**src/rtl/clk_gen_pkg.sv**
```systemverilog
// Shared definitions for the clock-enable generator: output mode encodings
// and the divisor clamp that maps a programmed 0 onto divide-by-1.
package clk_gen_pkg;

  localparam logic MODE_PULSE  = 1'b0;
  localparam logic MODE_SQUARE = 1'b1;

  // Divisors of 0 and 1 both mean "every cycle", so 0 is clamped to 1.
  // Callers size-cast in and out, which limits divisor width to 32 bits.
  function automatic logic [31:0] clamp_div(input logic [31:0] div);
    return (div == 32'd0) ? 32'd1 : div;
  endfunction

endpackage

```
**src/rtl/clk_enable_ch.sv**
```systemverilog
// One divider channel: terminal counter, active/pending divisor pair,
// registered tick and toggle flops, and the pulse/square output select.
module clk_enable_ch
  import clk_gen_pkg::*;
#(
  parameter int               DIV_W       = 16,
  parameter logic [DIV_W-1:0] DEFAULT_DIV = DIV_W'(2)
) (
  input  logic             clk,
  input  logic             rst_n,
  input  logic             en_i,
  input  logic             sync_clr_i,
  input  logic [DIV_W-1:0] div_i,
  input  logic             div_load_i,
  input  logic             mode_i,
  output logic             tick_o,
  output logic             out_o,
  output logic             div_pending_o
);

  logic [DIV_W-1:0] cnt_q, cnt_d;
  logic [DIV_W-1:0] div_act_q, div_act_d;
  logic [DIV_W-1:0] div_pend_q, div_pend_d;
  logic             pend_valid_q, pend_valid_d;
  logic             tick_q, tick_d;
  logic             toggle_q, toggle_d;

  logic [DIV_W-1:0] eff_div;
  logic [DIV_W-1:0] term_cnt;
  logic             apply_pend;

  assign eff_div  = DIV_W'(clamp_div(32'(div_act_q)));
  assign term_cnt = eff_div - DIV_W'(1);

  // NOTE: every variable gets a default before the priority chain so no
  // path leaves it unassigned; otherwise synthesis infers a latch.
  always_comb begin
    cnt_d        = cnt_q;
    tick_d       = 1'b0;
    toggle_d     = toggle_q;
    div_act_d    = div_act_q;
    div_pend_d   = div_pend_q;
    pend_valid_d = pend_valid_q;
    apply_pend   = 1'b0;

    if (sync_clr_i) begin
      cnt_d      = '0;
      toggle_d   = 1'b0;
      apply_pend = 1'b1;
    end else if (!en_i) begin
      apply_pend = 1'b1;
    end else if (cnt_q >= term_cnt) begin
      // >= rather than == keeps a held count above a freshly shrunk
      // divisor from running all the way round the counter.
      cnt_d      = '0;
      tick_d     = 1'b1;
      toggle_d   = ~toggle_q;
      apply_pend = 1'b1;
    end else begin
      cnt_d = cnt_q + DIV_W'(1);
    end

    // Only the previously pending value is applied; a load on this same
    // edge is queued behind it and waits for the next application point.
    if (apply_pend && pend_valid_q) begin
      div_act_d    = div_pend_q;
      pend_valid_d = 1'b0;
    end
    if (div_load_i) begin
      div_pend_d   = div_i;
      pend_valid_d = 1'b1;
    end
  end

  // NOTE: sequential state uses non-blocking assignments so every flop
  // samples the pre-edge value of the others, independent of statement order.
  always_ff @(posedge clk or negedge rst_n) begin
    if (!rst_n) begin
      cnt_q        <= '0;
      div_act_q    <= DEFAULT_DIV;
      div_pend_q   <= '0;
      pend_valid_q <= 1'b0;
      tick_q       <= 1'b0;
      toggle_q     <= 1'b0;
    end else begin
      cnt_q        <= cnt_d;
      div_act_q    <= div_act_d;
      div_pend_q   <= div_pend_d;
      pend_valid_q <= pend_valid_d;
      tick_q       <= tick_d;
      toggle_q     <= toggle_d;
    end
  end

  // Mode only steers the output; cnt and toggle run regardless of it.
  always_comb begin
    out_o = tick_q;
    case (mode_i)
      MODE_PULSE:  out_o = tick_q;
      MODE_SQUARE: out_o = toggle_q;
    endcase
  end

  assign tick_o        = tick_q;
  assign div_pending_o = pend_valid_q;

endmodule

```
**src/rtl/clk_enable_gen.sv**
```systemverilog
// Multi-channel clock-enable / divided-clock generator; channels share only
// the clock, reset and the phase-aligning synchronous clear.
module clk_enable_gen
  import clk_gen_pkg::*;
#(
  parameter int          NUM_CH      = 2,
  parameter int          DIV_W       = 16,
  parameter int unsigned DEFAULT_DIV = 2
) (
  input  logic                    clk,
  input  logic                    rst_n,
  input  logic [NUM_CH-1:0]       en,
  input  logic [NUM_CH*DIV_W-1:0] div_in,
  input  logic [NUM_CH-1:0]       div_load,
  input  logic [NUM_CH-1:0]       mode,
  input  logic                    sync_clr,
  output logic [NUM_CH-1:0]       tick,
  output logic [NUM_CH-1:0]       out,
  output logic [NUM_CH-1:0]       div_pending
);

  for (genvar k = 0; k < NUM_CH; k++) begin : g_ch
    clk_enable_ch #(
      .DIV_W      (DIV_W),
      .DEFAULT_DIV(DIV_W'(DEFAULT_DIV))
    ) u_ch (
      .clk          (clk),
      .rst_n        (rst_n),
      .en_i         (en[k]),
      .sync_clr_i   (sync_clr),
      .div_i        (div_in[k*DIV_W +: DIV_W]),
      .div_load_i   (div_load[k]),
      .mode_i       (mode[k]),
      .tick_o       (tick[k]),
      .out_o        (out[k]),
      .div_pending_o(div_pending[k])
    );
  end

endmodule

```
**config.mk**
```make
export PLATFORM = ihp-sg13g2
export DESIGN_NAME = clk_enable_gen
export DESIGN_NICKNAME = d
export VERILOG_FILES = /design/src/rtl/clk_gen_pkg.sv /design/src/rtl/clk_enable_ch.sv /design/src/rtl/clk_enable_gen.sv
export SDC_FILE = /design/constraint.sdc
export NUM_CORES = 1
export LEC_CHECK = 0
export BUFFER_PORTS_ARGS = -buffer_cell sg13g2_buf_4
export CORE_MARGIN = 24
export CORE_UTILIZATION = 53
export DETAILED_ROUTE_END_ITERATION = 6
export PLACE_DENSITY = 0.73
export SLEW_MARGIN = 20
export SYNTH_ARGS = -nofsm -noshare
export SYNTH_HDL_FRONTEND = slang
export SYNTH_SLANG_ARGS = --single-unit
```
**constraint.sdc**
```tcl
create_clock -name clk -period 5.9 [get_ports clk]
set_input_delay 1.18 -clock clk [delete_from_list [all_inputs] [get_ports clk]]
set_output_delay 1.18 -clock clk [all_outputs]
set_load 0.1 [all_outputs]
```
Yosys cells after proc, flatten, opt, wreduce, memory -nomap -nowiden
Index checks and enable logic that the tools add are counted.
{"block": "word_totals", "reg_bits": 102, "in_bits": 41, "word_cells": 64, "output_inout_bits": 6}
{"block": "classes", "muxes": 30, "bitwise": 4, "magnitude_cmp": 2, "reduce_logical": 12, "add_sub_neg": 4}
{"operator": "two-way mux 16 bit", "n": 8}
{"operator": "adder 16 x 1 -> 16 bit (second input constant)", "n": 2}
{"operator": "greater-or-equal comparator 16 bit", "n": 2}
{"operator": "zero test 16 bit", "n": 2}
{"operator": "subtractor 16 x 1 -> 16 bit (second input constant)", "n": 2}
{"operator": "two-way mux 1 bit", "n": 20}
{"operator": "nonzero test 2 bit", "n": 6}
{"operator": "NOT 1 bit", "n": 4}
{"operator": "case mux 1 bit (2 select lines)", "n": 2}
{"operator": "AND reduction 2 bit", "n": 2}
{"operator": "logical AND 1 bit", "n": 2}

Logic depth before layout (Yosys ltp)
Gate-level depths: netlist of the first run.
{"block": "logic_depth", "word_depth": 10, "depth_mapped": 15, "ltp_nobuf": 9}

Cells and area by module
A second synthesis of the first run with hierarchy kept.
{"block": "hier_totals", "cells_unflattened": 650, "area_unflattened_um2": 11103.8}
{"module": "clk_enable_ch", "seq_area_each_um2": 2498.4, "n_inst": 2, "cells_each": 325, "area_each_um2": 5551.9}

Least setup slack after synthesis of the first run
No wires, ideal clock.
{"block": "synth_timing", "kind": "input-to-output", "startpoint": "in mode[0]", "endpoint": "out out[0]", "t_required_ns": 4.720, "slack_ns": 3.095, "cell_stages": 2, "t_arrival_ns": 1.625, "cell_sequence": "mux2_1 > buf_1"}
{"block": "synth_via", "elab_chain_cells": 2}
{"item": "start, declared", "line_no": "clk_enable_gen.sv:15", "rtl": "input logic [NUM_CH-1:0] mode,"}
{"item": "NOT 1 bit", "line_no": "clk_enable_ch.sv:98", "rtl": "case (mode_i)"}
{"item": "case mux 1 bit (2 select lines) (*)", "line_no": "clk_enable_ch.sv:98"}
{"item": "end, declared", "line_no": "clk_enable_gen.sv:18", "rtl": "output logic [NUM_CH-1:0] out,"}
Mark *: on every way between the ends. The rest lies on a longest branch, timed or not.

Worst setup path after layout of the first run
{"block": "layout_timing", "startpoint": "in sync_clr", "endpoint": "reg g_ch[1].u_ch.cnt_q[15]"}
{"block": "layout_via", "elab_chain_cells": 1}
{"item": "start, declared", "line_no": "clk_enable_gen.sv:16", "rtl": "input logic sync_clr,"}
{"item": "two-way mux 16 bit / nonzero test 2 bit (equally long branches)"}
{"item": "end signal, assigned", "line_no": "clk_enable_ch.sv:86", "rtl": "cnt_q <= cnt_d;"}
{"item": "end, declared", "line_no": "clk_enable_ch.sv:21", "rtl": "logic [DIV_W-1:0] cnt_q, cnt_d;"}
Several ways; a longest one is shown, not always the timed one.
A chain may end at the register's enable or synchronous reset.

==> run summary, run 1 <==
Worst vdd rail ir drop: 10.16 mV
First-pass GRT wire length: 30.78 mm
Worst Path Max Fanout: 8
Placed insts: 710
Max-fanout violation count: 1
Synth warnings: 1
Main area contributors after synthesis: dfrbpq_1, mux2_1, o21ai_1, nand2_1, xnor2_1
Period minus WS final: 2.827 ns
RSZ-0062 raised after global routing: no
DRT Pass-1 Iters: 4
Non-filler instance count after layout: 737
Max cap viols: 0
Critical Path AT: 3.00 ns
# IOs: 47
Cell area after layout: 12550 um^2
Setup-failing EPs final: 0
Number of port buffers: 46
Reg clk slew, reported paths: 0.03 ns
Number of antenna diodes: 0
Area of the core: 21170 um^2
Post-synthesis register bit count: 102
Clock Path Buffers: 2
Initial antenna violation count: 0
Die X: 195.7 um
Clock skew: 0.005517 ns
Syn Area/Cell: 16.63 um^2
Failing checks: fanout limit
Half-perimeter wire length after placement: 14.96 mm
Reg2reg path depth: 11
Worst-Skew Late Latency: 0.30 ns
CTS tree: built
Slew @ Worst Pin: 0.4727 ns
Hold Violations, Final: 0
Largest net degree at the start of global routing: 17
Slew headroom: 0.8115
Register-to-register setup slack: 3.17 ns
Final-stage net count: 770
Num CTS Buffers: 17
Final period util: 0.4792
DR WL Metal3: 9.048 mm
Area of the multi-input gates: 5588 um^2
All-Layer GR Usage: 0.06715
Post-synthesis instance total: 695
Well-Tap Cells: 0
Post-synth cell types: 36
Initial detailed-routing violation count: 244
Power per cell area: 157.4 nW/um^2
Kind of critical path: in -> reg
Via/cell ratio: 6.550
Residual DRC: 0
Setup TNS: 0 ns
Mapped Nets: 736
Metal4 WL: 368 um
Die H: 195.7 um
Worst Path Required: 6.07 ns
Area after DPL: 11750 um^2
Worst Setup End Kind: flop
Row count: 38
Initial Util: 0.5461
Sequential area share after synthesis: 0.4323
Reg2Reg Capture Point: g_ch[1].u_ch.div_act_q[13]
Antenna Violating Nets Remaining: 0
Synth top area share: 0.4323
Setup ws final: 3.073 ns
Total Wirelength: 19.05 mm
Setup Fix Bufs, Post-CTS: 0
Root Driver: buf_8
Slew Limit Fails: 0
Hold path startpoint: g_ch[0].u_ch.div_pend_q[1]
FMAX: 0.3537 GHz
Hold depth: 2
Synth-to-layout area growth: 8.601%
Vias in the first global route: 4824
Hold buffers post-CTS: 0
Reg area: 4997 um^2
HP Class: reg -> reg
Die area: 38290 um^2
Worst r2r src: g_ch[1].u_ch.div_act_q[1]
# fillers: 1069
Status: complete, but fails checks
Layout cell share with drive strength beyond 1: 0.1194
Mapped cell area: 11560 um^2
Leakage power: 623.4 nW
Wl on Metal2: 9.615 mm
Via Count: 4827
H-tree levels: 4
Yosys top cell by area: dfrbpq_1
WHS: 0.2981 ns
Top FF cell, synth: dfrbpq_1
Resized cells post-CTS: 0
DR WL/cell: 25.84 um
Crit path launch type: input port
Congestion Overflow GR: 0
DP Worst Slack: 2.797 ns
RePlAce Congestion: 0.5117
Clock sinks: 102
End of the worst hold path: g_ch[0].u_ch.div_pend_q[1]
[cell type report]
cell class / instances / share of cell area
Clock buffer: 17 / 0.05969
Clock inverter: 10 / 0.004336
Inverter: 39 / 0.01705
Multi-Input combinational cell: 484 / 0.4452
Sequential cell: 102 / 0.3980
Timing Repair Buffer: 85 / 0.07573
[per-layer routing]
| layer | track usage | vias to the layer above | share of wire |
|---|---|---|---|
| Metal1 | - | 2572 | - |
| Metal2 | 0.1604 | 2151 | 0.50 |
| Metal3 | 0.1131 | 102 | 0.48 |
| Metal4 | 0 | 2 | 0.019 |
| Metal5 | 0 | - | 0.00074 |
[kinds of logic (layout without fill, tap and decap cells)]
kind of cell           after synthesis  after routing  share of synthesized area
flip-flops                         102            102                     0.4323
buffers and inverters              109            151                    0.08429
AND/OR/NAND/NOR                    260            260                     0.2171
multiplexers                        74             74                     0.1162
XOR/XNOR                            34             34                    0.04269
AO/OA/AOI/OAI                      116            116                     0.1075
[sequential cells by signal, indices dropped and copies added (netlist names)]
register                 flops
g_ch.u_ch.toggle_q           2
g_ch.u_ch.cnt_q             32
g_ch.u_ch.tick_o             2
g_ch.u_ch.div_pending_o      2
g_ch.u_ch.div_act_q         32
g_ch.u_ch.div_pend_q        32
[synthesized netlist by cell type (13+ instances only)]
cell,count
buf_2,13
nand3_1,19
a21o_1,15
mux2_1,74
nor4_1,13
xnor2_1,22
dfrbpq_1,102
nand2b_1,21
nor2b_1,20
a221oi_1,19
inv_1,38
nor2_1,35
nand2_1,46
nor3_1,31
o21ai_1,43
nor3_2,15
a21oi_1,27
buf_1,41
[power by group]
group          internal, W  switching (W)
clock             0.000411       0.000209
combinational     0.000134       0.000132
sequential         0.00103      0.0000604
[placed cells by master (no fill, tap or decap), types with 3 or more instances in the layout]
master      n
nor2b_1    20
buf_1      39
nand2b_1   21
and2_1      9
xor2_1     12
nand2_1    46
mux2_1     74
or4_1       8
inv_1      48
buf_4      46
dfrbpq_1  102
o21ai_1    43
buf_16     16
or2_1       9
and4_1      3
nor3_2     15
a21oi_2     3
nand3_1    19
nor4_1     13
a21oi_1    27
xnor2_1    22
a22oi_1     9
a221oi_1   19
nand3b_1    5
nand4_1    10
a21o_1     15
or3_1       8
nor2_1     35
nor3_1     31
[worst max-delay path, cell delays in order]
cell	delay, ns
buf_4	0.09
buf_1	0.17
nor2_1	0.15
nor3_1	0.22
nand3_1	0.17
nor2_1	0.19
nand4_1	0.26
nor3_2	0.18
nand4_1	0.17
xor2_1	0.13
nor3_1	0.08
[worst max path at each step]
| stage | startpoint | end | slack, ns | depth (start not counted) |
|---|---|---|---|---|
| floorplan | mode[0] | out[0] | 3.09 | 2 |
| global placement | sync_clr | g_ch[1].u_ch.cnt_q[15] | 2.90 | 11 |
| detailed placement | sync_clr | g_ch[1].u_ch.cnt_q[15] | 2.80 | 11 |
| CTS | sync_clr | g_ch[1].u_ch.cnt_q[15] | 3.12 | 11 |
| global route | g_ch[1].u_ch.div_act_q[5] | g_ch[1].u_ch.div_act_q[9] | 2.90 | 11 |
| finish | sync_clr | g_ch[1].u_ch.cnt_q[15] | 3.07 | 11 |
[metrics by stage]
stage | total power, W | util
floorplan | 0.001306 | -
global placement | 0.001347 | 0.5551
detailed placement | 0.001359 | 0.5551
CTS | 0.001983 | 0.5931
global route | 0.002046 | 0.5931
finish | 0.001975 | 0.5931
(Power assumes the default switching activity.)
==> run 2, diff against run 1 <==
==> constraint.sdc (replaced) <==
create_clock -name clk -period 2.95 [get_ports clk]
set_input_delay 0.59 -clock clk [delete_from_list [all_inputs] [get_ports clk]]
set_output_delay 0.59 -clock clk [all_outputs]
set_load 0.1 [all_outputs]
==> run summary, run 2 (synthesized netlist as in run 1, its figures left out) <==
Setup Fix Bufs, Post-CTS: 0 (unchanged)
Clock sinks: 102 (unchanged)
H-tree levels: 4 (unchanged)
Reg2Reg Capture Point: g_ch[1].u_ch.div_act_q[9]
Initial antenna violation count: 0 (unchanged)
Initial Util: 0.5461 (unchanged)
Sw frac: 0.2032 (about the same)
Internal power: 0.003147 W (+100%)
Max stage delay cell, worst path: nand4_1
Worst Path Required: 3.12 ns (-2.95 ns)
End of the worst hold path: g_ch[0].u_ch.div_pend_q[1]
Hold buffers post-CTS: 0 (unchanged)
Row count: 38 (unchanged)
CP Buf/Inv Count: 1 (-1)
Most common cell after layout, fill and taps aside: dfrbpq_1
Top Registers: g_ch.u_ch.cnt_q x32, g_ch.u_ch.div_act_q x32, g_ch.u_ch.div_pend_q x32
Congestion Overflow GR: 0 (unchanged)
Crit path largest cell delay: 0.37 ns (+0.11 ns)
FMAX: 0.4068 GHz
RePlAce Congestion: 0.5159 (+0.82%)
Leakage power: 620.5 nW (-0.46%)
First-pass GRT wire length: 31.02 mm (+0.79%)
Slew Limit Fails: 0 (unchanged)
Die H: 195.7 um (unchanged)
Status: complete, but fails checks
Reg clk slew, reported paths: 0.03 ns (about the same)
Synth-to-layout area growth: 8.743%
Total Wirelength: 19.20 mm (+0.83%)
Number of port buffers: 46 (unchanged)
# IOs: 47 (unchanged)
Hold path startpoint: g_ch[0].u_ch.div_pend_q[1]
Clock Path Buffers: 2 (unchanged)
Hold Violations, Final: 0 (unchanged)
Layout cell share with drive strength beyond 1: 0.1204 (+0.001030)
DP Worst Slack: 0.5709 ns (-2.226 ns)
Cell area after layout: 12570 um^2 (+0.13%)
Die X: 195.7 um (unchanged)
Fin util: 0.5939 (+0.0007720)
Final-stage net count: 772 (+0.26%)
Power per cell area: 314.2 nW/um^2 (+100%)
Seq pwr share: 0.551 (about the same)
Slew headroom: 0.8055 (-0.005967)
Reg2reg path depth: 10 (-1)
Slew @ Worst Pin: 0.4877 ns (+0.01496 ns)
Max-fanout violation count: 1 (unchanged)
Tot Pwr: 0.003950 W (+100%)
CTS tree: built
Resized cells post-CTS: 0 (unchanged)
Crit path cell chain: nor2_1 > nand4_1 > nor3_1 > mux2_1 > a21o_1 > o21ai_1 > nor2_1 > a21o_1 > buf_1 > mux2_1
Hold depth: 2 (unchanged)
Worst Setup End Kind: flop
Via Count: 4942 (+2.4%)
Max cap viols: 0 (unchanged)
DRT Pass-1 Iters: 4 (unchanged)
Final period util: 0.8333
Setup-failing EPs final: 0 (unchanged)
Critical Path AT: 2.63 ns (-0.37 ns)
RSZ-0062 raised after global routing: no
Well-Tap Cells: 0 (unchanged)
Half-perimeter wire length after placement: 14.95 mm (about the same)
Initial detailed-routing violation count: 244 (unchanged)
Critical Path Stages: 10 (-1)
Residual DRC: 0 (unchanged)
Worst Path Max Fanout: 8 (unchanged)
Area after DPL: 11770 um^2 (+0.14%)
Die area: 38290 um^2 (unchanged)
Clock skew: 0.006603 ns (+0.001086 ns)
Failing checks: fanout limit
Logic pwr share: 0.135 (about the same)
Largest net degree at the start of global routing: 17 (unchanged)
Most frequent cells in the layout: dfrbpq_1, mux2_1, inv_1
Num CTS Buffers: 17 (unchanged)
Kind of critical path: reg -> reg
Setup ws final: 0.4919 ns (-2.581 ns)
HP Class: reg -> reg
Worst vdd rail ir drop: 3.606 mV (-65%)
Switch Pwr: 0.0008024 W (+100%)
DR WL/cell: 25.99 um (+0.56%)
Antenna Violating Nets Remaining: 0 (unchanged)
Worst r2r src: g_ch[1].u_ch.div_act_q[5]
Area of the core: 21170 um^2 (unchanged)
Number of antenna diodes: 0 (unchanged)
Setup TNS: 0 ns (unchanged)
All-Layer GR Usage: 0.06738 (+0.0002264)
Via/cell ratio: 6.687 (+2.1%)
Register-to-register setup slack: 0.49 ns (-2.68 ns)
Vias in the first global route: 4984 (+3.3%)
Crit path launch type: flop
Period minus WS final: 2.458 ns
Delay-heaviest family, CP: simple AND/OR/NAND/NOR gates
Root Driver: buf_8
Clock Power Share: 0.313 (about the same)
Worst-Skew Late Latency: 0.30 ns (about the same)
-- run 2: cell count changes in the layout (fill, tap and decap cells not counted) --
cell / delta
buf_1: +1
buf_2: +1
-- run 2: worst min-delay path: cells and delay by family, from the launching register on --
family / cells / cell delay, ns
buf+inv: 1 / 0.05
flops: 1 / 0.17
compound gates: 1 / 0.06
-- run 2: final cells by class --
| type | count | area (um^2) |
|---|---|---|
| clock buffers | 17 | 749.3 |
| fillers | 1078 | 8597 |
| repair buffers | 87 | 967.1 |
| flip-flops and latches | 102 | 4997 |
| clock inverters | 10 | 54.43 |
| multi-input cells | 484 | 5588 |
| inverters | 39 | 214.1 |
-- run 2: how the worst max path moves through the flow --
stage,start,end,slack (ns)
after floorplan,sync_clr,g_ch[1].u_ch.cnt_q[15],0.89
after global placement,g_ch[1].u_ch.div_act_q[1],g_ch[1].u_ch.div_act_q[12],0.64
after detailed placement,g_ch[1].u_ch.div_act_q[1],g_ch[1].u_ch.div_act_q[15],0.57
after CTS,g_ch[1].u_ch.div_act_q[1],g_ch[1].u_ch.div_act_q[9],0.52
after global routing,g_ch[1].u_ch.div_act_q[5],g_ch[1].u_ch.div_act_q[9],0.28
final,g_ch[1].u_ch.div_act_q[5],g_ch[1].u_ch.div_act_q[9],0.49
-- run 2: through the flow --
stage          hold slack (ns)  instances
2_1_floorplan           0.2787        695
3_3_place_gp            0.3019        712
3_5_place_dp            0.3020        712
4_1_cts                 0.3104        739
5_1_grt                 0.3272        739
6_report                0.3062        739
-- run 2: power by group through the flow --
stage / registers, W / clock network, W / logic, W
floorplan: 0.00212 / 0 / 0.000492
global placement: 0.00219 / 0 / 0.000509
detailed placement: 0.00219 / 0 / 0.000527
CTS: 0.00218 / 0.00126 / 0.000531
global route: 0.00220 / 0.00131 / 0.000587
finish: 0.00218 / 0.00124 / 0.000535
-- run 2: routing by layer --
metal	track usage	vias to the layer above	wire length, um
Metal5	0	-	9
Metal4	0.001145	3	664
Metal3	0.1150	129	9222
Metal2	0.1578	2245	9307
Metal1	-	2565	-
==> run 3, diff against run 2 <==
--- a/config.mk
+++ b/config.mk
@@ -9,7 +9,7 @@
 export CORE_MARGIN = 24
 export CORE_UTILIZATION = 53
 export DETAILED_ROUTE_END_ITERATION = 6
-export PLACE_DENSITY = 0.73
+export PLACE_DENSITY = 0.76
 export SLEW_MARGIN = 20
 export SYNTH_ARGS = -nofsm -noshare
 export SYNTH_HDL_FRONTEND = slang
==> constraint.sdc (replaced) <==
create_clock -name clk -period 2.1 [get_ports clk]
set_input_delay 0.42 -clock clk [delete_from_list [all_inputs] [get_ports clk]]
set_output_delay 0.42 -clock clk [all_outputs]
set_load 0.1 [all_outputs]
==> run summary, run 3 (synthesized netlist as in run 1, its figures left out) <==
Status: complete, but fails checks
Failing checks: fanout limit
Worst r2r src: g_ch[0].u_ch.div_act_q[4]
Initial detailed-routing violation count: 231 (-5.3%)
Synth-to-layout area growth: 13.00%
DR top layer: Metal5
Reg clk slew, reported paths: 0.03 ns (about the same)
Most common cell after layout, fill and taps aside: dfrbpq_1
Leakage power: 599.4 nW (-3.4%)
Area of the core: 21170 um^2 (unchanged)
HP Class: in -> reg
Residual DRC: 0 (unchanged)
Non-filler instance count after layout: 789 (+6.8%)
Initial Util: 0.5461 (unchanged)
Clock skew: 0.004682 ns (-0.001920 ns)
Kind of critical path: reg -> reg
Max cap viols: 0 (unchanged)
Hold buffers post-CTS: 0 (unchanged)
Layout cell share with drive strength beyond 1: 0.1432 (+0.02279)
Cell area after layout: 13060 um^2 (+3.9%)
Total Wirelength: 20.39 mm (+6.2%)
Critical Path AT: 2.19 ns (-0.44 ns)
Die H: 195.7 um (unchanged)
Via Count: 5283 (+6.9%)
Clock Path Buffers: 2 (unchanged)
Wl on Metal2: 10.05 mm (+8.0%)
Half-perimeter wire length after placement: 15.09 mm (+0.91%)
Row count: 38 (unchanged)
Slew @ Worst Pin: 0.3004 ns (-0.1873 ns)
Largest net degree at the start of global routing: 17 (unchanged)
Worst vdd rail ir drop: 12.56 mV (+250%)
Worst Path Required: 2.28 ns (-0.84 ns)
Most frequent cells in the layout: dfrbpq_1, buf_1, mux2_1
H-tree levels: 4 (unchanged)
Num CTS Buffers: 17 (unchanged)
Worst Path Max Fanout: 5 (-3)
Setup-failing EPs final: 0 (unchanged)
Slew headroom: 0.8802 (+0.07470)
Worst Setup End Kind: flop
Period minus WS final: 2.008 ns (-0.4498 ns)
Register-to-register setup slack: 0.09 ns (-0.40 ns)
Final-stage net count: 822 (+6.5%)
Root Driver: buf_8
Via/cell ratio: 6.696 (+0.13%)
DR WL/cell: 25.84 um (-0.56%)
Power per cell area: 430.5 nW/um^2 (+37%)
Fin util: 0.6171 (+0.02323)
Number of antenna diodes: 0 (unchanged)
# fillers: 1026 (-4.8%)
Worst-Skew Late Latency: 0.30 ns (about the same)
Final period util: 0.9563 (+0.1231)
# IOs: 47 (unchanged)
Die area: 38290 um^2 (unchanged)
Hold Violations, Final: 0 (unchanged)
Die X: 195.7 um (unchanged)
Vias in the first global route: 5122 (+2.8%)
Placed insts: 745 (+4.6%)
RePlAce Congestion: 0.5059 (-1.9%)
Hold path startpoint: div_in[1]
Slew Limit Fails: 0 (unchanged)
CTS tree: built
Clock sinks: 102 (unchanged)
FMAX: 0.4979 GHz (+22%)
Initial antenna violation count: 0 (unchanged)
Metal4 WL: 861 um (+30%)
Top Registers: g_ch.u_ch.cnt_q x32, g_ch.u_ch.div_act_q x32, g_ch.u_ch.div_pend_q x32
All-Layer GR Usage: 0.07002 (+0.002641)
Well-Tap Cells: 0 (unchanged)
Max-fanout violation count: 1 (unchanged)
DR WL Metal3: 9.470 mm (+2.7%)
Antenna Violating Nets Remaining: 0 (unchanged)
Setup ws final: 0.09167 ns (-0.4002 ns)
Critical Path Start: g_ch[0].u_ch.div_act_q[4]
DP Worst Slack: 0.03394 ns (-0.5369 ns)
Crit path launch type: flop
Area after DPL: 12020 um^2 (+2.1%)
Number of port buffers: 46 (unchanged)
First-pass GRT wire length: 32.26 mm (+4.0%)
DRT Pass-1 Iters: 5 (+1)
Congestion Overflow GR: 0 (unchanged)
==> run 3: report_power, final <==
part	internal, W	switching, W	total (W)
combinational	0.000416	0.000445	0.000862
clock	0.00115	0.000582	0.00174
sequential	0.00289	0.000134	0.00302
==> run 3: layer usage <==
layer | up-vias | GRT usage
Metal4 | 3 | 0.001260
Metal3 | 186 | 0.1151
Metal5 | - | 0
Metal2 | 2424 | 0.1696
Metal1 | 2670 | -
==> run 3: final cells by class <==
cell class | count | area (um^2) | area share
Multi-Input combinational cell | 484 | 5668 | 0.4339
Sequential cell | 102 | 5000 | 0.3828
Timing Repair Buffer | 137 | 1375 | 0.1053
Clock buffer | 17 | 749.3 | 0.05737
Inverter | 39 | 214.1 | 0.01639
Clock inverter | 10 | 54.43 | 0.004167
==> run 3: path summary, 6_finish.rpt <==
kind | to | cells after the start
min in group asynchronous | g_ch[1].u_ch.div_act_q[3] | 1
min reg2reg | g_ch[0].u_ch.div_pend_q[1] | 2
max reg2reg | g_ch[0].u_ch.div_act_q[7] | 12
max | g_ch[0].u_ch.div_act_q[7] | 12
max in group asynchronous | g_ch[0].u_ch.cnt_q[14] | 3
min | g_ch[0].u_ch.div_pend_q[1] | 3
==> run 3: worst max-delay path, cell delays in order, from the launching register on <==
cell	delay, ns
dfrbpq_1	0.18
or4_1	0.30
nor4_2	0.17
mux2_2	0.24
and3_1	0.09
a221oi_1	0.14
nand3b_1	0.15
a221oi_1	0.11
nand3b_1	0.11
buf_4	0.11
buf_1	0.07
buf_1	0.07
mux2_1	0.16
==> run 3: repair_timing <==
action / in CTS / in global routing
endpoints found under the setup margin: 15 / 62
setup buffers: 1 / 16
gates resized for setup: 1 / 18
pin swaps: 0 / 14
==> run 3: stage by stage <==
stage	power [W]	setup TNS (ns)	hold WS (ns)
after floorplan	0.003669	0	0.2787
after global routing	0.005829	-0.1580	0.2846
after global placement	0.003808	0	0.2956
final	0.005623	0	0.2898
after detailed placement	0.003850	0	0.3060
after CTS	0.005602	0	0.2785
